The PDK used here is IHP SG13G2 with a modified .lib file: the timing, capacitance and power values were changed, while the .lef, .gds and wire RC files are unchanged. All results below are for the modified .lib, and differ from what the original PDK gives.

==> src/rtl/sdram_req_frontend.sv <==
// rtl/sdram_req_frontend.sv - command FIFO and single-outstanding request issuer in front of the SDRAM controller
// Read data is held in a response register; a stuck controller is aborted after TIMEOUT cycles.
module sdram_req_frontend #(
  parameter int DEPTH   = 8,
  parameter int TIMEOUT = 64
) (
  input  logic        clk,
  input  logic        reset,
  input  logic        cmd_valid,
  output logic        cmd_ready,
  input  logic        cmd_we,
  input  logic [24:0] cmd_addr,
  input  logic [15:0] cmd_wdata,
  output logic        rsp_valid,
  input  logic        rsp_ready,
  output logic [15:0] rsp_data,
  input  logic        ctrl_ready,
  input  logic        ctrl_valid,
  input  logic [15:0] ctrl_data_out,
  output logic        ctrl_read,
  output logic        ctrl_write,
  output logic [24:0] ctrl_address,
  output logic [15:0] ctrl_data_in,
  output logic        busy,
  output logic        err_timeout
);

  localparam int AW = $clog2(DEPTH);
  localparam int TW = $clog2(TIMEOUT);
  localparam int EW = 42;

  typedef enum logic [1:0] {IDLE, ISSUE, WAIT_DATA} state_t;

  state_t        state, state_n;
  logic [EW-1:0] mem [DEPTH];
  logic [AW-1:0] wr_ptr, rd_ptr;
  logic [AW:0]   count;
  logic          push, pop;
  logic [EW-1:0] head;
  logic          head_we;
  logic [TW-1:0] timer, timer_n;
  logic          timer_done;

  logic          ctrl_read_n, ctrl_write_n;
  logic [24:0]   ctrl_address_n;
  logic [15:0]   ctrl_data_in_n;
  logic          rsp_valid_n;
  logic [15:0]   rsp_data_n;
  logic          err_timeout_n;

  assign cmd_ready  = (count != (AW+1)'(DEPTH));
  assign push       = cmd_valid && cmd_ready;
  assign head       = mem[rd_ptr];
  assign head_we    = head[41];
  assign timer_done = (timer == TW'(TIMEOUT - 1));
  assign busy       = (count != '0) || (state != IDLE);

  // Storage has no reset; pointers and count define what is valid.
  always_ff @(posedge clk) begin
    if (push) begin
      mem[wr_ptr] <= {cmd_we, cmd_addr, cmd_wdata};
    end
  end

  always_ff @(posedge clk or posedge reset) begin
    if (reset) begin
      wr_ptr <= '0;
      rd_ptr <= '0;
      count  <= '0;
    end else begin
      if (push) wr_ptr <= wr_ptr + 1'b1;
      if (pop)  rd_ptr <= rd_ptr + 1'b1;
      case ({push, pop})
        2'b10:   count <= count + 1'b1;
        2'b01:   count <= count - 1'b1;
        default: count <= count;
      endcase
    end
  end

  always_comb begin
    state_n        = state;
    timer_n        = timer;
    pop            = 1'b0;
    ctrl_read_n    = ctrl_read;
    ctrl_write_n   = ctrl_write;
    ctrl_address_n = ctrl_address;
    ctrl_data_in_n = ctrl_data_in;
    rsp_valid_n    = rsp_valid;
    rsp_data_n     = rsp_data;
    err_timeout_n  = err_timeout;

    if (rsp_valid && rsp_ready) rsp_valid_n = 1'b0;

    case (state)
      IDLE: begin
        // A read waits until the previous response has been consumed.
        if ((count != '0) && ctrl_ready && (head_we || !rsp_valid)) begin
          ctrl_address_n = head[40:16];
          ctrl_data_in_n = head[15:0];
          ctrl_write_n   = head_we;
          ctrl_read_n    = !head_we;
          pop            = 1'b1;
          timer_n        = '0;
          state_n        = ISSUE;
        end
      end
      ISSUE: begin
        if (!ctrl_ready) begin
          ctrl_read_n  = 1'b0;
          ctrl_write_n = 1'b0;
          timer_n      = '0;
          state_n      = ctrl_write ? IDLE : WAIT_DATA;
        end else if (timer_done) begin
          err_timeout_n = 1'b1;
          ctrl_read_n   = 1'b0;
          ctrl_write_n  = 1'b0;
          timer_n       = '0;
          state_n       = IDLE;
        end else begin
          timer_n = timer + 1'b1;
        end
      end
      WAIT_DATA: begin
        if (ctrl_valid) begin
          rsp_data_n  = ctrl_data_out;
          rsp_valid_n = 1'b1;
          timer_n     = '0;
          state_n     = IDLE;
        end else if (timer_done) begin
          err_timeout_n = 1'b1;
          timer_n       = '0;
          state_n       = IDLE;
        end else begin
          timer_n = timer + 1'b1;
        end
      end
      default: state_n = IDLE;
    endcase
  end

  always_ff @(posedge clk or posedge reset) begin
    if (reset) begin
      state        <= IDLE;
      timer        <= '0;
      ctrl_read    <= 1'b0;
      ctrl_write   <= 1'b0;
      ctrl_address <= '0;
      ctrl_data_in <= '0;
      rsp_valid    <= 1'b0;
      rsp_data     <= '0;
      err_timeout  <= 1'b0;
    end else begin
      state        <= state_n;
      timer        <= timer_n;
      ctrl_read    <= ctrl_read_n;
      ctrl_write   <= ctrl_write_n;
      ctrl_address <= ctrl_address_n;
      ctrl_data_in <= ctrl_data_in_n;
      rsp_valid    <= rsp_valid_n;
      rsp_data     <= rsp_data_n;
      err_timeout  <= err_timeout_n;
    end
  end

endmodule

==> config.mk <==
export PLATFORM = ihp-sg13g2
export DESIGN_NAME = sdram_req_frontend
export DESIGN_NICKNAME = d
export VERILOG_FILES = /design/src/rtl/sdram_req_frontend.sv
export SDC_FILE = /design/constraint.sdc
export NUM_CORES = 1
export LEC_CHECK = 0
export BUFFER_PORTS_ARGS = -buffer_cell sg13g2_buf_4
export CORE_UTILIZATION = 35
export CTS_BUF_LIST = sg13g2_buf_4 sg13g2_buf_8 sg13g2_buf_16
export CTS_CLUSTER_DIAMETER = 150
export DETAILED_ROUTE_END_ITERATION = 6
export LIB_FILES = /design/modified/sg13g2_stdcell_typ_1p20V_25C.lib
export PLACE_DENSITY = 0.56
export SLEW_MARGIN = 5
export SYNTH_ARGS = -nofsm -noshare
export SYNTH_HDL_FRONTEND = slang
export SYNTH_SLANG_ARGS = --single-unit
export TNS_END_PERCENT = 5
==> constraint.sdc <==
create_clock -name clk -period 1 [get_ports clk]
set_input_delay 0.2 -clock clk [delete_from_list [all_inputs] [get_ports clk]]
set_output_delay 0.2 -clock clk [all_outputs]
set_load 0.02 [all_outputs]
==> ihp-sg13g2_excerpts/config.mk <==
# From ihp-sg13g2/config.mk (excerpt)
# A value set with ?= is a default, which the design's own settings replace.
export DONT_USE_CELLS += \
sg13g2_lgcp_1 \
sg13g2_sighold \
sg13g2_slgcp_1 \
sg13g2_dfrbp_2
export CORE_MARGIN ?= 17.5
export PLACE_DENSITY ?= 0.65
export MIN_ROUTING_LAYER    ?= Metal2
export MAX_ROUTING_LAYER    ?= Metal5
==> ihp-sg13g2_excerpts/tech.lef <==
# From ihp-sg13g2/lef/sg13g2_tech.lef (excerpt)
LAYER Metal1
  TYPE ROUTING ;
  DIRECTION HORIZONTAL ;
  PITCH 0.42 ;
  WIDTH 0.16 ;
END Metal1
LAYER Metal2
  TYPE ROUTING ;
  DIRECTION VERTICAL ;
  PITCH 0.48 ;
  WIDTH 0.20 ;
END Metal2
LAYER Metal3
  TYPE ROUTING ;
  DIRECTION HORIZONTAL ;
  PITCH 0.42 ;
  WIDTH 0.20 ;
END Metal3
LAYER Metal4
  TYPE ROUTING ;
  DIRECTION VERTICAL ;
  PITCH 0.48 ;
  WIDTH 0.20 ;
END Metal4
LAYER Metal5
  TYPE ROUTING ;
  DIRECTION HORIZONTAL ;
  PITCH 0.42 ;
  WIDTH 0.20 ;
END Metal5
# From ihp-sg13g2/lef/sg13g2_stdcell.lef (excerpt)
SITE CoreSite
  CLASS CORE ;
  SIZE 0.48 BY 3.78 ;
END CoreSite
==> ihp-sg13g2_excerpts/setRC.tcl <==
# From ihp-sg13g2/setRC.tcl (excerpt)
# kohm/um and pF/um, for estimates until the routed wires are extracted.
set_layer_rc -layer Metal2 -resistance 2.53519E-03 -capacitance 1.69121E-04
set_layer_rc -layer Metal3 -resistance 1.54329E-03 -capacitance 1.82832E-04
set_layer_rc -layer Metal4 -resistance 6.31424E-04 -capacitance 1.66454E-04
set_layer_rc -layer Metal5 -resistance 6.84051E-04 -capacitance 8.57431E-05
set_wire_rc -signal -resistance 2.07259E-03 -capacitance 1.73072E-04
set_wire_rc -clock -resistance 2.48603E-03 -capacitance 1.44812E-04
==> ihp-sg13g2_excerpts/modified/cells.lib <==
/* Modified .lib (not the original IHP SG13G2 values) */
/* An excerpt, not the whole library; the values are the modified ones that the flow read. It holds,
   for a selection of cell families, the type with the most instances after synthesis (run 1). It
   also covers part of the worst setup path after layout (run 1). Delay tables are given for some
   arcs of that path, cut to the rows and columns near its slews and loads. Of an arc's conditions,
   only those that set its delay on the path are kept. Further tables are examples, with their first
   few index points only. Everything else is left out. */
/* /design/modified/sg13g2_stdcell_typ_1p20V_25C.lib (modified) */
library (sg13g2_stdcell_typ_1p20V_25C) {
  delay_model : table_lookup;
  capacitive_load_unit (1,pf);
  leakage_power_unit : "1pW";
  time_unit : "1ns";
  voltage_unit : "1V";
  nom_voltage : 1.2;
  power_lut_template (POWER_7x7ds1) {
    variable_1 : input_transition_time;
    variable_2 : total_output_net_capacitance;
  }
  lu_table_template (TIMING_DELAY_7x7ds1) {
    variable_1 : input_net_transition;
    variable_2 : total_output_net_capacitance;
  }
  power_lut_template (passive_POWER_7x1ds1) {
    variable_1 : input_transition_time;
  }
  cell (sg13g2_a21oi_1) {
    area : 9.072;
    cell_leakage_power : 53.8042;
    pin (Y) {
      direction : "output";
      function : "!((A1*A2)+B1)";
      max_capacitance : 0.3;
      timing () {
        related_pin : "A1";
        timing_sense : negative_unate;
        timing_type : combinational;
        cell_rise (TIMING_DELAY_7x7ds1) {
          index_1 ("0.0186, 0.0966, 0.174");
          index_2 ("0.001, 0.0234, 0.039");
          values ( \
            "0.0384664, 0.146536, 0.220364", \
            "0.0595712, 0.173153, 0.247328", \
            "0.071124, 0.195531, 0.270649" \
          );
        }
      }
    }
    pin (A1) {
      direction : "input";
      capacitance : 0.00358656;
    }
    pin (A2) {
      direction : "input";
      capacitance : 0.00362889;
    }
    pin (B1) {
      direction : "input";
      capacitance : 0.00342517;
    }
  }
  cell (sg13g2_and2_1) {
    area : 9.072;
    cell_leakage_power : 101.831;
    pin (X) {
      direction : "output";
      function : "(A*B)";
      max_capacitance : 0.3;
    }
    pin (A) {
      direction : "input";
      capacitance : 0.00221203;
    }
    pin (B) {
      direction : "input";
      capacitance : 0.00220642;
    }
  }
  cell (sg13g2_and4_1) {
    area : 14.5152;
    pin (X) {
      direction : "output";
      function : "(A*B*C*D)";
      max_capacitance : 0.3;
      timing () {
        related_pin : "D";
        timing_sense : positive_unate;
        timing_type : combinational;
        cell_rise (TIMING_DELAY_7x7ds1) {
          index_1 ("0.0186, 0.0966, 0.174");
          index_2 ("0.001, 0.0234");
          values ( \
            "0.106148, 0.169111", \
            "0.12739, 0.190644", \
            "0.142992, 0.207041" \
          );
        }
      }
    }
    pin (A) {
      direction : "input";
      capacitance : 0.0020617;
    }
    pin (B) {
      direction : "input";
      capacitance : 0.00217134;
    }
    pin (C) {
      direction : "input";
      capacitance : 0.00216734;
    }
    pin (D) {
      direction : "input";
      capacitance : 0.00217426;
    }
  }
  cell (sg13g2_buf_1) {
    area : 7.2576;
    cell_leakage_power : 79.4282;
    pin (X) {
      direction : "output";
      function : "A";
      max_capacitance : 0.3;
      internal_power () {
        related_pin : "A";
        rise_power (POWER_7x7ds1) {
          index_1 ("0.0186, 0.0966");
          index_2 ("0.001, 0.0234");
          values ( \
            "0.00485726, 0.00520576", \
            "0.00462659, 0.00491224" \
          );
        }
      }
    }
    pin (A) {
      direction : "input";
      capacitance : 0.00178808;
    }
  }
  cell (sg13g2_buf_8) {
    area : 23.5872;
    pin (X) {
      direction : "output";
      function : "A";
      max_capacitance : 2.4;
      timing () {
        related_pin : "A";
        timing_sense : positive_unate;
        timing_type : combinational;
        cell_fall (TIMING_DELAY_7x7ds1) {
          index_1 ("0.0186, 0.0966");
          index_2 ("0.001, 0.1872");
          values ( \
            "0.0384549, 0.0784362", \
            "0.0611208, 0.10184" \
          );
        }
      }
    }
    pin (A) {
      direction : "input";
      capacitance : 0.00676697;
    }
  }
  cell (sg13g2_dfrbpq_1) {
    area : 48.9888;
    cell_leakage_power : 505.411;
    pin (Q) {
      direction : "output";
      function : "IQ";
      max_capacitance : 0.3;
    }
    pin (CLK) {
      direction : "input";
      capacitance : 0.00240962;
      internal_power () {
        rise_power (passive_POWER_7x1ds1) {
          index_1 ("0.0186, 0.0966, 0.174");
          values ( \
            "0.0108259, 0.0104473, 0.0104732" \
          );
        }
      }
    }
    pin (D) {
      direction : "input";
      capacitance : 0.00123507;
    }
    pin (RESET_B) {
      direction : "input";
      capacitance : 0.00442539;
    }
    ff (IQ,IQN) {
      clear : "RESET_B'";
      clocked_on : "CLK";
      next_state : "D";
    }
  }
  cell (sg13g2_dfrbpq_2) {
    area : 50.8032;
    pin (Q) {
      direction : "output";
      function : "IQ";
      max_capacitance : 0.6;
      timing () {
        related_pin : "CLK";
        timing_sense : non_unate;
        timing_type : rising_edge;
        cell_rise (TIMING_DELAY_7x7ds1) {
          index_1 ("0.0186, 0.0966, 0.174");
          index_2 ("0.001, 0.0468, 0.078");
          values ( \
            "0.107187, 0.153117, 0.180995", \
            "0.131218, 0.177142, 0.204999", \
            "0.147658, 0.193572, 0.221402" \
          );
        }
      }
    }
    pin (CLK) {
      direction : "input";
      capacitance : 0.00241778;
    }
    pin (D) {
      direction : "input";
      capacitance : 0.00123825;
    }
    pin (RESET_B) {
      direction : "input";
      capacitance : 0.00446373;
    }
    ff (IQ,IQN) {
      clear : "RESET_B'";
      clocked_on : "CLK";
      next_state : "D";
    }
  }
  cell (sg13g2_inv_1) {
    area : 5.4432;
    cell_leakage_power : 37.8019;
    pin (Y) {
      direction : "output";
      function : "!(A)";
      max_capacitance : 0.3;
      timing () {
        related_pin : "A";
        timing_sense : negative_unate;
        timing_type : combinational;
        cell_rise (TIMING_DELAY_7x7ds1) {
          index_1 ("0.0186, 0.0966, 0.174");
          index_2 ("0.001, 0.0234");
          values ( \
            "0.0125445, 0.0517871", \
            "0.0242984, 0.0777012", \
            "0.0301702, 0.0982283" \
          );
        }
      }
    }
    pin (A) {
      direction : "input";
      capacitance : 0.00275275;
    }
  }
  cell (sg13g2_mux2_1) {
    area : 18.144;
    cell_leakage_power : 120.706;
    pin (X) {
      direction : "output";
      function : "(!S*A0)+(S*A1)";
      max_capacitance : 0.3;
      timing () {
        related_pin : "S";
        timing_sense : negative_unate;
        timing_type : combinational;
        when : "(A0 * !A1)";
        cell_fall (TIMING_DELAY_7x7ds1) {
          index_1 ("0.0186, 0.0966");
          index_2 ("0.001, 0.0234");
          values ( \
            "0.139993, 0.206731", \
            "0.173712, 0.240377" \
          );
        }
      }
      internal_power () {
        related_pin : "S";
        rise_power (POWER_7x7ds1) {
          index_1 ("0.0186, 0.0966");
          index_2 ("0.001, 0.0234, 0.039");
          values ( \
            "0.00916754, 0.00955194, 0.00957972", \
            "0.00907528, 0.0094402, 0.00949918" \
          );
        }
      }
    }
    pin (A0) {
      direction : "input";
      capacitance : 0.00272494;
    }
    pin (A1) {
      direction : "input";
      capacitance : 0.00282692;
    }
    pin (S) {
      direction : "input";
      capacitance : 0.0049493;
    }
  }
  cell (sg13g2_nand2_1) {
    area : 7.2576;
    cell_leakage_power : 73.9335;
    pin (Y) {
      direction : "output";
      function : "!(A*B)";
      max_capacitance : 0.3;
      timing () {
        related_pin : "A";
        timing_sense : negative_unate;
        timing_type : combinational;
        cell_rise (TIMING_DELAY_7x7ds1) {
          index_1 ("0.0186, 0.0966");
          index_2 ("0.001, 0.0234");
          values ( \
            "0.0186288, 0.0712254", \
            "0.0358386, 0.106201" \
          );
        }
      }
    }
    pin (A) {
      direction : "input";
      capacitance : 0.00225103;
    }
    pin (B) {
      direction : "input";
      capacitance : 0.00232293;
    }
  }
  cell (sg13g2_nor2b_1) {
    area : 9.072;
    cell_leakage_power : 88.5754;
    pin (Y) {
      direction : "output";
      function : "!(A+!B_N)";
      max_capacitance : 0.3;
    }
    pin (A) {
      direction : "input";
      capacitance : 0.00286501;
    }
    pin (B_N) {
      direction : "input";
      capacitance : 0.00222061;
    }
  }
  cell (sg13g2_nor4_2) {
    area : 21.7728;
    pin (Y) {
      direction : "output";
      function : "!(A+B+C+D)";
      max_capacitance : 0.6;
      timing () {
        related_pin : "B";
        timing_sense : negative_unate;
        timing_type : combinational;
        cell_fall (TIMING_DELAY_7x7ds1) {
          index_1 ("0.0186, 0.0966, 0.174");
          index_2 ("0.001, 0.0468");
          values ( \
            "0.0276227, 0.0807365", \
            "0.0584455, 0.126764", \
            "0.076822, 0.162648" \
          );
        }
      }
    }
    pin (A) {
      direction : "input";
      capacitance : 0.0056437;
    }
    pin (B) {
      direction : "input";
      capacitance : 0.00560282;
    }
    pin (C) {
      direction : "input";
      capacitance : 0.00555862;
    }
    pin (D) {
      direction : "input";
      capacitance : 0.00542329;
    }
  }
  cell (sg13g2_o21ai_1) {
    area : 9.072;
    cell_leakage_power : 65.8528;
    pin (Y) {
      direction : "output";
      function : "!((A1+A2)*B1)";
      max_capacitance : 0.3;
      timing () {
        related_pin : "A1";
        timing_sense : negative_unate;
        timing_type : combinational;
        cell_rise (TIMING_DELAY_7x7ds1) {
          index_1 ("0.0186, 0.0966");
          index_2 ("0.001, 0.0234, 0.039");
          values ( \
            "0.0634994, 0.212446, 0.314435", \
            "0.0905809, 0.24323, 0.345488" \
          );
        }
      }
    }
    pin (A1) {
      direction : "input";
      capacitance : 0.00276467;
    }
    pin (A2) {
      direction : "input";
      capacitance : 0.00273929;
    }
    pin (B1) {
      direction : "input";
      capacitance : 0.0026319;
    }
  }
  cell (sg13g2_or2_1) {
    area : 9.072;
    cell_leakage_power : 109.15;
    pin (X) {
      direction : "output";
      function : "(A+B)";
      max_capacitance : 0.3;
      timing () {
        related_pin : "A";
        timing_sense : positive_unate;
        timing_type : combinational;
        cell_rise (TIMING_DELAY_7x7ds1) {
          index_1 ("0.0186, 0.0966");
          index_2 ("0.001, 0.0234, 0.039");
          values ( \
            "0.049039, 0.106437, 0.144223", \
            "0.0813714, 0.139224, 0.177057" \
          );
        }
      }
    }
    pin (A) {
      direction : "input";
      capacitance : 0.00199969;
    }
    pin (B) {
      direction : "input";
      capacitance : 0.00186067;
    }
  }
  cell (sg13g2_tiehi) {
    area : 7.2576;
    cell_leakage_power : 38.9043;
    pin (L_HI) {
      direction : "output";
      function : "1";
    }
  }
  cell (sg13g2_xnor2_1) {
    area : 14.5152;
    cell_leakage_power : 89.5928;
    pin (Y) {
      direction : "output";
      function : "!(A^B)";
      max_capacitance : 0.3;
      timing () {
        related_pin : "A";
        timing_sense : non_unate;
        timing_type : combinational;
        cell_rise (TIMING_DELAY_7x7ds1) {
          index_1 ("0.0186, 0.0966, 0.174");
          index_2 ("0.001, 0.0234");
          values ( \
            "0.041885, 0.14354", \
            "0.0630921, 0.168309", \
            "0.0762663, 0.189703" \
          );
        }
      }
    }
    pin (A) {
      direction : "input";
      capacitance : 0.0059591;
    }
    pin (B) {
      direction : "input";
      capacitance : 0.00539361;
    }
  }
}
Results with the modified .lib:
-- Word level (Yosys, flattened, before mapping)
Memories as Yosys holds them, arrays and structs flattened.
Index checks and enable logic that the tools add are counted.
W data, S select, Z words.
- bits in registers: 79
- RAM bits: 336
- bits of input ports: 64
- output and inout bits: 63
- logic and storage cells: 77
- memories kept: 1
- memory list (memory ; words ; width ; read ports ; clocked after Yosys merged registers in ; write ports ; line ; source):
    mem ; 8 ; 42 ; 1 ; 0 ; 1 ; 35 ; logic [EW-1:0] mem [DEPTH];
- add/subtract/negate cells: 5
- equality and inequality tests: 10
- muxes and demuxes: 29
- reduce and logical (&&, ||, !) cells: 20
- operator list (cell ; number):
    $mux W6 ; 4
    $pmux W6 S3 ; 1
    $mux W1 ; 14
    $mux W2 ; 5
    $pmux W4 S2 ; 1
    $reduce_bool A2 Y1 ; 4
    $add A3 B1 Y3 const B ; 2
    $add A6 B1 Y6 const B ; 1
    $eq A6 B6 Y1 const B ; 1
    $ne A2 B2 Y1 const B ; 3
    $pmux W1 S2 ; 3
    $pmux W2 S3 ; 1
    $reduce_and A2 Y1 ; 3
    $reduce_and A3 Y1 ; 2
    $add A4 B1 Y4 const B ; 1
    $eq A2 B1 Y1 const B ; 2
    $eq A2 B2 Y1 const B ; 2
    $logic_and A1 B1 Y1 ; 4
    $ne A4 B4 Y1 const B ; 1
    $reduce_bool A4 Y1 ; 1
    $sub A4 B1 Y4 const B ; 1
    $ne A3 B3 Y1 const B ; 1
    $reduce_bool A3 Y1 ; 1
    $logic_not A1 Y1 ; 2
    2 further kinds ; 3

-- Depth between registers and ports, before layout
Gate-level depths: netlist (run 1).
- depth in word-level cells: 7
- mapped depth: 9
- gate-level depth less buffers: 5

-- Worst setup path after synthesis (run 1)
No wires, ideal clock.
- kind: register to register
- start point: register rd_ptr[0]
- end point: register count[3]
- setup time: 0.085 ns
- arrival: 0.912 ns
- data required time: 0.915 ns
- path slack: 0.002 ns
- stages on the path, launching flop included: 7
- buffers on the path: 1
- clock period less this slack: 0.998 ns
- cell sequence: dfrbpq_1 buf_16 mux2_1 mux4_1 o21ai_1 a21oi_1 nor4_2
- word-level cells in the longest chain between the ends: 7
- elaborated cells between the ends (all ways): 9
- those cells by class: eq/ne (2); mux (3); reduce/logical (3); memory (1)
- RTL lines (element ; line ; source):
    start, declared ; 36 ; logic [AW-1:0] wr_ptr, rd_ptr;
    start signal, assigned ; 72 ; if (pop) rd_ptr <= rd_ptr + 1'b1;
    $mem_v2 Z8 W42 * ; n/a ;
    $logic_or A1 B1 Y1 * ; 98 ; if ((count != '0) && ctrl_ready && (head_we || !rsp_valid)) begin
    $logic_and A1 B1 Y1 * ; 98 ;
    $mux W1 * ; 98 ;
    $mux W1 * ; 95 ; case (state)
    $eq A2 B1 Y1 / $eq A2 B2 Y1 (equally long branches) ; 73 ; case ({push, pop})
    $pmux W4 S2 / $reduce_bool A2 Y1 (equally long branches) ; n/a ;
    end signal, assigned ; 74 ; 2'b10: count <= count + 1'b1;
    end signal, assigned ; 75 ; 2'b01: count <= count - 1'b1;
    end signal, assigned ; 76 ; default: count <= count;
    end, declared ; 37 ; logic [AW:0] count;
Every way passes the cells marked *; elsewhere a longest branch is shown, timed or not.
A chain may end at the register's enable or synchronous reset.

-- Worst setup path after layout (run 1)
Ends and elaborated chain as after synthesis.

-- Cells and area after synthesis (run 1), for the excerpt's cell types
- instances and area (cell ; number ; area (sq um)):
    dfrbpq_1 ; 415 ; 20330.4
    mux2_1 ; 358 ; 6495.6
    buf_1 ; 88 ; 638.7
    o21ai_1 ; 54 ; 489.9
    nand2_1 ; 50 ; 362.9
    a21oi_1 ; 44 ; 399.2
    nor2b_1 ; 41 ; 372.0
    inv_1 ; 13 ; 70.8
    xnor2_1 ; 9 ; 130.6
    and2_1 ; 6 ; 54.4
    or2_1 ; 5 ; 45.4
    nor4_2 ; 2 ; 43.5
    and4_1 ; 2 ; 29.0
    tiehi ; 1 ; 7.3
    other types (17) ; 183 ; 4187.5
    all cells ; 1271 ; 33657.0

-- Slew, load and delay along the final worst setup path (run 1)
With extracted wires. A load is pins plus wire; the timer also models wire resistance, so a delay can differ from the table's value at that load.
- kind: register to register
- launch clock arrival: 0.1534 ns
- arc by arc (cell ; arc ; transitions ; wire delay to the input (ns) ; input slew (ns) ; fanout ; load (pF) ; cell delay (ns)):
    dfrbpq_2 ; CLK -> Q ; rise -> rise ; 0.0000 ; 0.0143 ; 7 ; 0.0355 ; 0.1402
    mux2_1 ; S -> X ; rise -> fall ; 0.0005 ; 0.0528 ; 1 ; 0.0048 ; 0.1661
    mux4_1 ; A2 -> X ; fall -> fall ; 0.0000 ; 0.0397 ; 1 ; 0.0033 ; 0.1888
    buf_2 ; A -> X ; fall -> fall ; 0.0000 ; 0.0393 ; 2 ; 0.0221 ; 0.0601
    buf_8 ; A -> X ; fall -> fall ; 0.0008 ; 0.0281 ; 4 ; 0.0158 ; 0.0444
    o21ai_1 ; A1 -> Y ; fall -> rise ; 0.0002 ; 0.0132 ; 1 ; 0.0055 ; 0.0918
    buf_2 ; A -> X ; rise -> rise ; 0.0001 ; 0.0856 ; 2 ; 0.0184 ; 0.0700
    buf_8 ; A -> X ; rise -> rise ; 0.0005 ; 0.0300 ; 3 ; 0.0132 ; 0.0403
    and4_1 ; D -> X ; rise -> rise ; 0.0001 ; 0.0125 ; 1 ; 0.0062 ; 0.1192
    nor4_2 ; B -> Y ; rise -> fall ; 0.0000 ; 0.0379 ; 1 ; 0.0044 ; 0.0395
- arrival: 1.1161 ns
- data required time: 1.0757 ns
- path slack: -0.0404 ns

Results with the modified .lib:
==> metrics.txt, run 1 <==
yosys warns=1; VDD IR-drop max=19730 uV; top cells by area, synth=dfrbpq_1 (60%), mux2_1 (19%), mux4_1 (9.4%), buf_1 (1.9%), o21ai_1 (1.5%); Final ANT Viol Nets=0; Avg Cell Area, Syn=26.48 sq um; die width=345.1 um; final hold violations=0; arrival time of the worst setup path=1.12 ns; failing checks=setup timing; post-synth cell types=31; Final min period=1.040 ns; FF-to-FF Start=rd_ptr[0]; fin cells=1865; tap cells=0; worst slew pin tran=0.1658 ns; H-Tree Depth=3; CP startpoint kind=flip-flop; Yosys top cell by area=dfrbpq_1; # diodes=0; CTS tree=done; routed vias/inst=5.752; most numerous cell in the Yosys netlist=dfrbpq_1; Critical Path Fanout Max=7; wire per inst=31.08 um; DP Cell Count=1788; HP Start=rsp_ready; CTS clk-pin slew, worst paths=0.01 ns; Max Slew Vio Count=0; Setup Viol. Count Final=9; drt initial violations=343; Cell Chain, Critical Path=mux2_1, mux4_1, buf_2, buf_8, o21ai_1, buf_2, buf_8, and4_1, nor4_2; Vert. Die Dim=345.1 um; dominant synthesized flop cell=dfrbpq_1; final core occ=44.59%; fillcell total=5280; largest net degree at the start of global routing=9; DRC=0; placed cell areas=38330 sq um; I/O Pins=127; synthesized area=33660 sq um; design area=42270 sq um; CP Class=reg2reg; Critical Path Max Stage Delay=0.19 ns; Commonest cells post-synth=dfrbpq_1 (415), mux2_1 (358), buf_1 (88); placer congestion estimate=0.4721; Setup WS post-layout=-0.04035 ns; f_max=0.9612 GHz; Die Area=119100 sq um; Worst Skew=0.003497 ns; Initial Util=35.51%; final net count=1926; num rows=81; max-fanout violation count=0; vias in the first global route=12262; outcome=finished with violations; Total GRT Usage=6.362%; Min-Delay Path Class=in2reg; root buffer cell=buf_16; DRT Wirelength=57.96 mm; CTS Hold Bufs=0; Yosys reg bits=415; Worst setup EP type=flip-flop; WP data required=1.08 ns; quantity of I/O buffers inserted on ports=126; global-route wire length before repair=88.65 mm; CTS Buf Count=61; initial antenna violation count=0; CP startpoint=rd_ptr[0]; gr ovfl total=0; Tcrit/Tclk final=104.0%; relative slew slack=93.39%; maxcap violations=0; dpl ws=-0.2195 ns; vias post-DR=10728; CTS sink count=415; detailed-placement wirelength estimate=43.31 mm; synth-to-layout area growth=25.59%; layout cell share with drive strength beyond 1=19.68%; LEAKAGE=2481 nW; clock buffer depth=3; Mapped Cells=1271; top-area cell type share of the netlist area=60.40%; RSZ-0062 raised after global routing=true; Cell Pwr Density=1600 nW/um^2; CORE AREA=94790 sq um; CP max-delay cell=mux4_1; DRT Pass-1 Iters=4; Worst-Skew Late Latency=0.15 ns; Seq/Total Area, Yosys=60.40%; hold_ws=0.1500 ns
timing repair:
action,in CTS,in global routing
pin swaps,10,14
endpoints found under the setup margin,223,318
resized for setup,54,97
endpoints found under the hold margin,0,0
setup buffers,9,4
metal layers:
layer / track usage [%] / vias to the layer above / routed length [um]
Metal1: - / 5824 / -
Metal2: 14.26 / 4859 / 29420
Metal3: 11.38 / 43 / 28230
Metal4: 0 / 2 / 307
Metal5: 0 / - / 1
path summary, 6_finish.rpt:
check,endpoint,slack [ns],cells past startpoint
max,count[3],-0.04,9
max reg2reg,count[3],-0.04,9
max in group asynchronous,ctrl_data_in[0],0.53,4
min reg2reg,ctrl_address[12],0.18,2
min,rsp_valid,0.15,2
min in group asynchronous,ctrl_address[10],0.19,2
through the flow:
stage,TNS (ns),power (W)
2_1_floorplan,0,0.04877
3_3_place_gp,-17.56,0.05397
3_5_place_dp,-22.05,0.05428
4_1_cts,-0.07520,0.06740
5_1_grt,-2.659,0.07091
6_report,-0.1702,0.06764
power breakdown:
| part | internal, W | switching, W | total, W |
|---|---|---|---|
| clock network | 0.00805 | 0.00434 | 0.0124 |
| registers | 0.0331 | 0.00281 | 0.0359 |
| logic | 0.0121 | 0.00730 | 0.0194 |
| total | 0.0532 | 0.0145 | 0.0676 |
cell usage in the layout (no fill, tap or decap), types with 3 or more instances in the layout:
master and n:
dfrbpq_1 412, mux2_1 358, tiehi 336, buf_4 153
mux4_1 83, buf_1 77, buf_2 75, buf_16 71
o21ai_1 54, a21oi_1 44, nor2b_1 41, nand2_2 33
buf_8 21, nand2_1 17, inv_1 13, nor2_1 10
xnor2_1 9, nand3_1 8, and2_1 6, nor3_2 5
or2_1 4, nand2b_1 4, a21o_1 4, a22oi_1 4
xor2_1 3, dfrbpq_2 3
critical path, delay by kind of cell (launching register included):
family / cells / cell delay [ns]
muxes: 2 / 0.36
DFF: 1 / 0.14
and+or+nand+nor: 2 / 0.16
AOI/OAI and AO/OA: 1 / 0.09
buffers and inverters: 4 / 0.21
cell families (layout without fill, tap and decap cells):
family	Yosys count	count (layout)	share of synthesized area (%)
multiplexers	441	441	28.70
flip-flops	415	415	60.40
buffers and inverters	152	411	3.687
AND/OR/NAND/NOR	142	142	3.666
AO/OA/AOI/OAI	108	108	3.008
XOR/XNOR	12	12	0.5175
other	1	336	0.02156
layout make-up:
type	instances	area (sq um)	share of cell area, %
clock buffers	65	2948	6.975
clock inverters	1	5.443	0.01288
inverters	13	72.58	0.1717
multi-input cells	703	12240	28.96
flip-flops and latches	415	20340	48.11
tie cells	336	2439	5.769
repair buffers	332	4228	10.00
state kept, by name, indices dropped and copies added (netlist names):
| signal | cells |
|---|---|
| ctrl_read | 1 |
| state | 2 |
| ctrl_address | 25 |
| rsp_data | 16 |
| ctrl_write | 1 |
| mem | 336 |
| err_timeout | 1 |
| ctrl_data_in | 16 |
| wr_ptr | 3 |
| count | 4 |
| rd_ptr | 3 |
| timer | 6 |
| rsp_valid | 1 |
No activity file was read; power rests on OpenSTA's default activity.
==> run 2, diff against run 1 <==
ABC_AREA = 1   (was not set)
Results with the modified .lib:
==> run 2 against run 1 <==
  * The run now ends clean
  * Sequential cell count unchanged
  * Via count up 40%
  * Non-clock buffer count up 68
  * First-iteration DRC count up 79%
  * Critical path depth grew 4
  * Cell count is 42% higher
  * Clock power hardly changed
  * Synthesized cell count increased by 56%
  * Critical endpoint is now count[1]
==> metrics.txt, run 2 <==
reg2reg end=count[1]; VDD IR-drop max=34760 uV; Cell Pwr Density=1457 nW/um^2; detailed-placement wirelength estimate=54.07 mm; LEAKAGE=2524 nW; Regs by FF count=mem: 336 flops, ctrl_address: 25 flops; top-area cell type share of the netlist area=59.48%; CTS sink count=415; relative slew slack=89.07%; tap cells=0; WP data required=1.08 ns; Setup Viol. Count Final=0; most frequent cells in the layout=nand2_1 (490), dfrbpq_1 (414), o21ai_1 (383); dominant synthesized flop cell=dfrbpq_1; Final min period=0.9133 ns; quantity of I/O buffers inserted on ports=126; Worst Skew=0.006357 ns; Die Area=120800 sq um; Yosys top cell by area=dfrbpq_1; Commonest cells post-synth=nand2_1 (492), dfrbpq_1 (415), o21ai_1 (383); outcome=finished, final reports clean; xor/xnor cell area share of the yosys netlist=0.3822%; arrival time of the worst setup path=0.99 ns; hold path depth=2; drt initial violations=614; CTS Hold Bufs=0; layout cell share with drive strength beyond 1=11.86%; most numerous cell in the Yosys netlist=nand2_1; die width=347.5 um; top cells by area, synth=dfrbpq_1 (59%), nand2_1 (10%), o21ai_1 (10%), nand2b_1 (4.4%), nand3_1 (3.2%); commonest non-fill, non-tap cell in the layout=nand2_1; yosys warns=1; maxcap violations=0; Worst setup EP type=flip-flop; final net count=2708; design area=42160 sq um; routed vias/inst=5.682; Critical Path Fanout Max=8; gr ovfl total=0; wire per inst=26.91 um; CP Class=reg2reg; worst slew pin tran=0.2740 ns; root buffer cell=buf_16; placer congestion estimate=0.4866; largest family of logic cells by synthesized area=simple AND/OR/NAND/NOR gates; Metal2 Routed Length=36.26 mm; fin cells=2647; max reg flops=336; CTS clk-pin slew, worst paths=0.01 ns; hold_ws=0.1475 ns; DRC=0; vias in the first global route=15597; CTS tree=done; final hold violations=0; mux cell area share after synthesis=1.539%; CP startpoint kind=flip-flop; CORE AREA=96710 sq um; Max Slew Vio Count=0; Tcrit/Tclk final=91.33%; post-synthesis simple-gate area fraction=20.71%; placed cell areas=38990 sq um; CTS Buf Count=61; I/O Pins=127; Yosys reg bits=415; Initial Util=35.35%; synth-to-layout area growth=23.32%; fillcell total=5862; Worst-Skew Late Latency=0.16 ns; Total GRT Usage=7.627%; FF-to-FF Start=rd_ptr[1]; DP Cell Count=2568; Biggest register=mem; # diodes=0; HP Start=rsp_ready; f_max=1.095 GHz; DRT Pass-1 Iters=4; Seq/Total Area, Yosys=59.48%; max-fanout violation count=0; vias post-DR=15041; H-Tree Depth=3; largest net degree at the start of global routing=9; synthesized area=34180 sq um; Vert. Die Dim=347.5 um; final core occ=43.59%; Final ANT Viol Nets=0; clock buffer depth=3; Hold Path Sink=rsp_valid; routed wl Metal4=1.215 mm; R2R depth=13; Compound-Gate Fraction of Synth Area=11.76%; DRT Wirelength=71.23 mm; Metal3 wire length=33.72 mm; num rows=82; post-synth cell types=24; Min-Delay Path Class=in2reg; Mapped Cells=1986; Design Power=0.06142 W; initial antenna violation count=0; RSZ-0062 raised after global routing=true; Avg Cell Area, Syn=17.21 sq um; FF-to-FF setup slack=0.09 ns; global-route wire length before repair=109.4 mm
==> run 2: critical path, cell delays in order (launching register included) <==
cell,delay [ns]
dfrbpq_1,0.14
inv_1,0.06
nand3_1,0.08
nand3_1,0.05
nand2_2,0.05
nand2_2,0.03
nand3_1,0.09
buf_1,0.05
buf_2,0.05
buf_8,0.05
nand2_2,0.03
nand2_1,0.03
o21ai_1,0.05
xnor2_1,0.08
==> run 2: repair_timing <==
| action | CTS | global route |
|---|---|---|
| setup buffers | 0 | 13 |
| hold endpoints to repair | 0 | 0 |
| endpoints found under the setup margin | 8 | 89 |
| resized for setup | 2 | 29 |
| pin swaps | 2 | 6 |
==> run 2: kinds of logic (layout without fill, tap and decap cells) <==
family / after synthesis / after routing
and+or+nand+nor: 863 / 863
AOI/OAI and AO/OA: 424 / 424
DFF: 415 / 415
buffers and inverters: 245 / 571
muxes: 29 / 29
xor gates and xnor gates: 9 / 9
other: 1 / 336
==> run 2: layout make-up <==
type	count	area, sq um	area share (%)
repair buffers	400	4052	9.611
multi-input cells	1325	11760	27.90
flip-flops and latches	415	20330	48.23
clock buffers	65	2948	6.994
tie cells	336	2439	5.785
clock inverters	1	5.443	0.01291
inverters	105	616.9	1.463
==> run 2: worst max path at each step <==
stage / start / to / slack [ns]
final: rd_ptr[1] / count[1] / 0.09
after global routing: rd_ptr[0] / count[2] / -0.02
after CTS: rd_ptr[0] / ctrl_address[8] / 0.01
after detailed placement: rd_ptr[0] / ctrl_address[8] / -0.02
after global placement: rd_ptr[0] / ctrl_address[8] / -0.01
after floorplan: count[1] / count[3] / 0.18
==> run 2: per-layer routing <==
metal | track usage (%) | share of wire (%) | up-vias
Metal2 | 17.67 | 51 | 6917
Metal4 | 0.05933 | 1.7 | 3
Metal5 | 0 | 0.045 | -
Metal3 | 13.16 | 47 | 183
Metal1 | - | - | 7938
==> run 2: stage by stage <==
| step | setup TNS (ns) | setup slack, ns |
|---|---|---|
| after global routing | -0.1165 | -0.02005 |
| after floorplan | 0 | 0.1751 |
| after detailed placement | -0.05442 | -0.02414 |
| after CTS | 0 | 0.01486 |
| final | 0 | 0.08667 |
| after global placement | -0.01190 | -0.01190 |
==> run 2: power by group <==
group          total [W]  internal, W  switching (W)
clock             0.0125      0.00805        0.00440
combinational     0.0144      0.00537        0.00903
sequential        0.0346       0.0322        0.00238
==> run 3, diff against run 2 <==
CELL_PAD_IN_SITES_DETAIL_PLACEMENT = 0   (was not set)
CELL_PAD_IN_SITES_GLOBAL_PLACEMENT = 1   (was not set)
PLACE_DENSITY = 0.66   (was 0.56)
Results with the modified .lib:
==> run 3 against run 2 <==
  * Cell count shrank 0.76%
  * Via count shrank 1.8%
  * Highest routed layer is now Metal4
  * Register-to-register slack is essentially flat
  * Clock skew shrank 0.0014 ns
  * Clock power is essentially flat
==> metrics.txt, run 3 (synthesis results as in run 2) <==
outcome=finished, final reports clean; final hold violations=0; P_int=0.04545 W; Sw Share=25.61%; vias in the first global route=15359; most frequent cells in the layout=nand2_1 (491), dfrbpq_1 (414), o21ai_1 (383); Regs by FF count=mem: 336 flops, ctrl_address: 25 flops; CTS Hold Bufs=0; layout cell share with drive strength beyond 1=11.34%; HP Start=rsp_ready; drt initial violations=681; P_sw=0.01564 W; num rows=82; CP startpoint kind=flip-flop; Worst Skew=0.004970 ns; CP startpoint=count[1]; clock network power share=20.3%; DRT Pass-1 Iters=5; hold_ws=0.1476 ns; Cell Pwr Density=1457 nW/um^2; # diodes=0; CTS sink count=415; Total GRT Usage=7.529%; clock buffer depth=3; die width=347.5 um; CTS clk-pin slew, worst paths=0.01 ns; Vert. Die Dim=347.5 um; I/O Pins=127; detailed-placement wirelength estimate=53.05 mm; quantity of I/O buffers inserted on ports=126; VDD IR-drop max=75800 uV; WP data required=1.07 ns; Biggest register=mem; DRT Wirelength=69.88 mm; Final min period=0.9050 ns; Gate power share=23.2%; placer congestion estimate=0.4781; Die Area=120800 sq um; initial antenna violation count=0; Design Power=0.06110 W; FF-to-FF Start=count[1]; final net count=2688; commonest non-fill, non-tap cell in the layout=nand2_1; Sum Neg Setup Slack=0 ns; CP Class=reg2reg; CTS tree=done; maxcap violations=0; relative slew slack=89.55%; Sequential Power Share=56.5%; H-Tree Depth=3; Max Slew Vio Count=0; Tcrit/Tclk final=90.50%; tap cells=0; wire per inst=26.60 um; max-fanout violation count=0; Worst-Skew Late Latency=0.16 ns; root buffer cell=buf_16; Setup Viol. Count Final=0; CORE AREA=96710 sq um; vias post-DR=14775; Final ANT Viol Nets=0; routed vias/inst=5.624; Critical Path Fanout Max=6; gr ovfl total=0; final core occ=43.35%; largest net degree at the start of global routing=9; Initial Util=35.35%; Min-Delay Path Class=in2reg; Worst setup EP type=flip-flop; LEAKAGE=2537 nW; arrival time of the worst setup path=0.97 ns; max reg flops=336; DRC=0; worst slew pin tran=0.2620 ns; RSZ-0062 raised after global routing=false; CTS Buf Count=61; global-route wire length before repair=107.5 mm; synth-to-layout area growth=22.63%; f_max=1.105 GHz
## run 3: changes by cell type in the layout (fill, tap and decap cells not counted), sizes merged
| cell | change |
|---|---|
| buf | -20 |
## run 3: through the flow
step	setup slack, ns	area, sq um	std cells
after detailed placement	-0.05138	38910	2559
final	0.09499	41920	2627
after floorplan	0.1751	36620	2321
after CTS	0.01199	41870	2625
after global placement	-0.03500	38910	2559
after global routing	0.001393	41920	2627
## run 3: critical path: stages, from the launching register on
cell,delay (ns)
dfrbpq_1,0.14
inv_2,0.03
nand4_1,0.05
nand2_2,0.05
inv_2,0.03
nand2_2,0.05
inv_2,0.04
nand2_2,0.15
buf_2,0.12
buf_1,0.08
o21ai_1,0.09
## run 3: power by group through the flow
stage / Clock [W] / Combinational, W / Sequential [W]
2_1_floorplan: 0 / 0.00855 / 0.0342
3_5_place_dp: 0 / 0.0142 / 0.0347
5_1_grt: 0.0133 / 0.0163 / 0.0352
3_3_place_gp: 0 / 0.0139 / 0.0346
4_1_cts: 0.0126 / 0.0143 / 0.0346
6_report: 0.0124 / 0.0141 / 0.0345
## run 3: final timing paths
path,slack (ns),cells past startpoint,end
max in group asynchronous,0.48,4,ctrl_address[10]
worst max-delay path,0.09,10,mem[3][38]
min in group asynchronous,0.22,2,state[1]
worst max register to register,0.09,10,mem[3][38]
worst min register to register,0.18,1,count[3]
worst min-delay path,0.15,2,rsp_valid
## run 3: cell type report
type | instances | area (sq um)
Inverter | 105 | 616.9
Multi-Input combinational cell | 1325 | 11760
Timing Repair Buffer | 380 | 3819
Clock buffer | 65 | 2948
Fill cell | 5848 | 54790
Clock inverter | 1 | 5.443
Tie cell | 336 | 2439
Sequential cell | 415 | 20330
## run 3: timing repair
item,in CTS,in global routing
setup endpoints to repair,19,55
setup buffers,0,2
pin swaps,0,3
gates resized for setup,2,14
## run 3: per-layer routing
layer   vias to the layer above  GRT usage [%]  wire length [um]
Metal1                     7901              -                 -
Metal2                     6735          17.83             36500
Metal3                      139          12.68             32360
Metal4                        0        0.05584              1022
Metal5                        -              0                 0
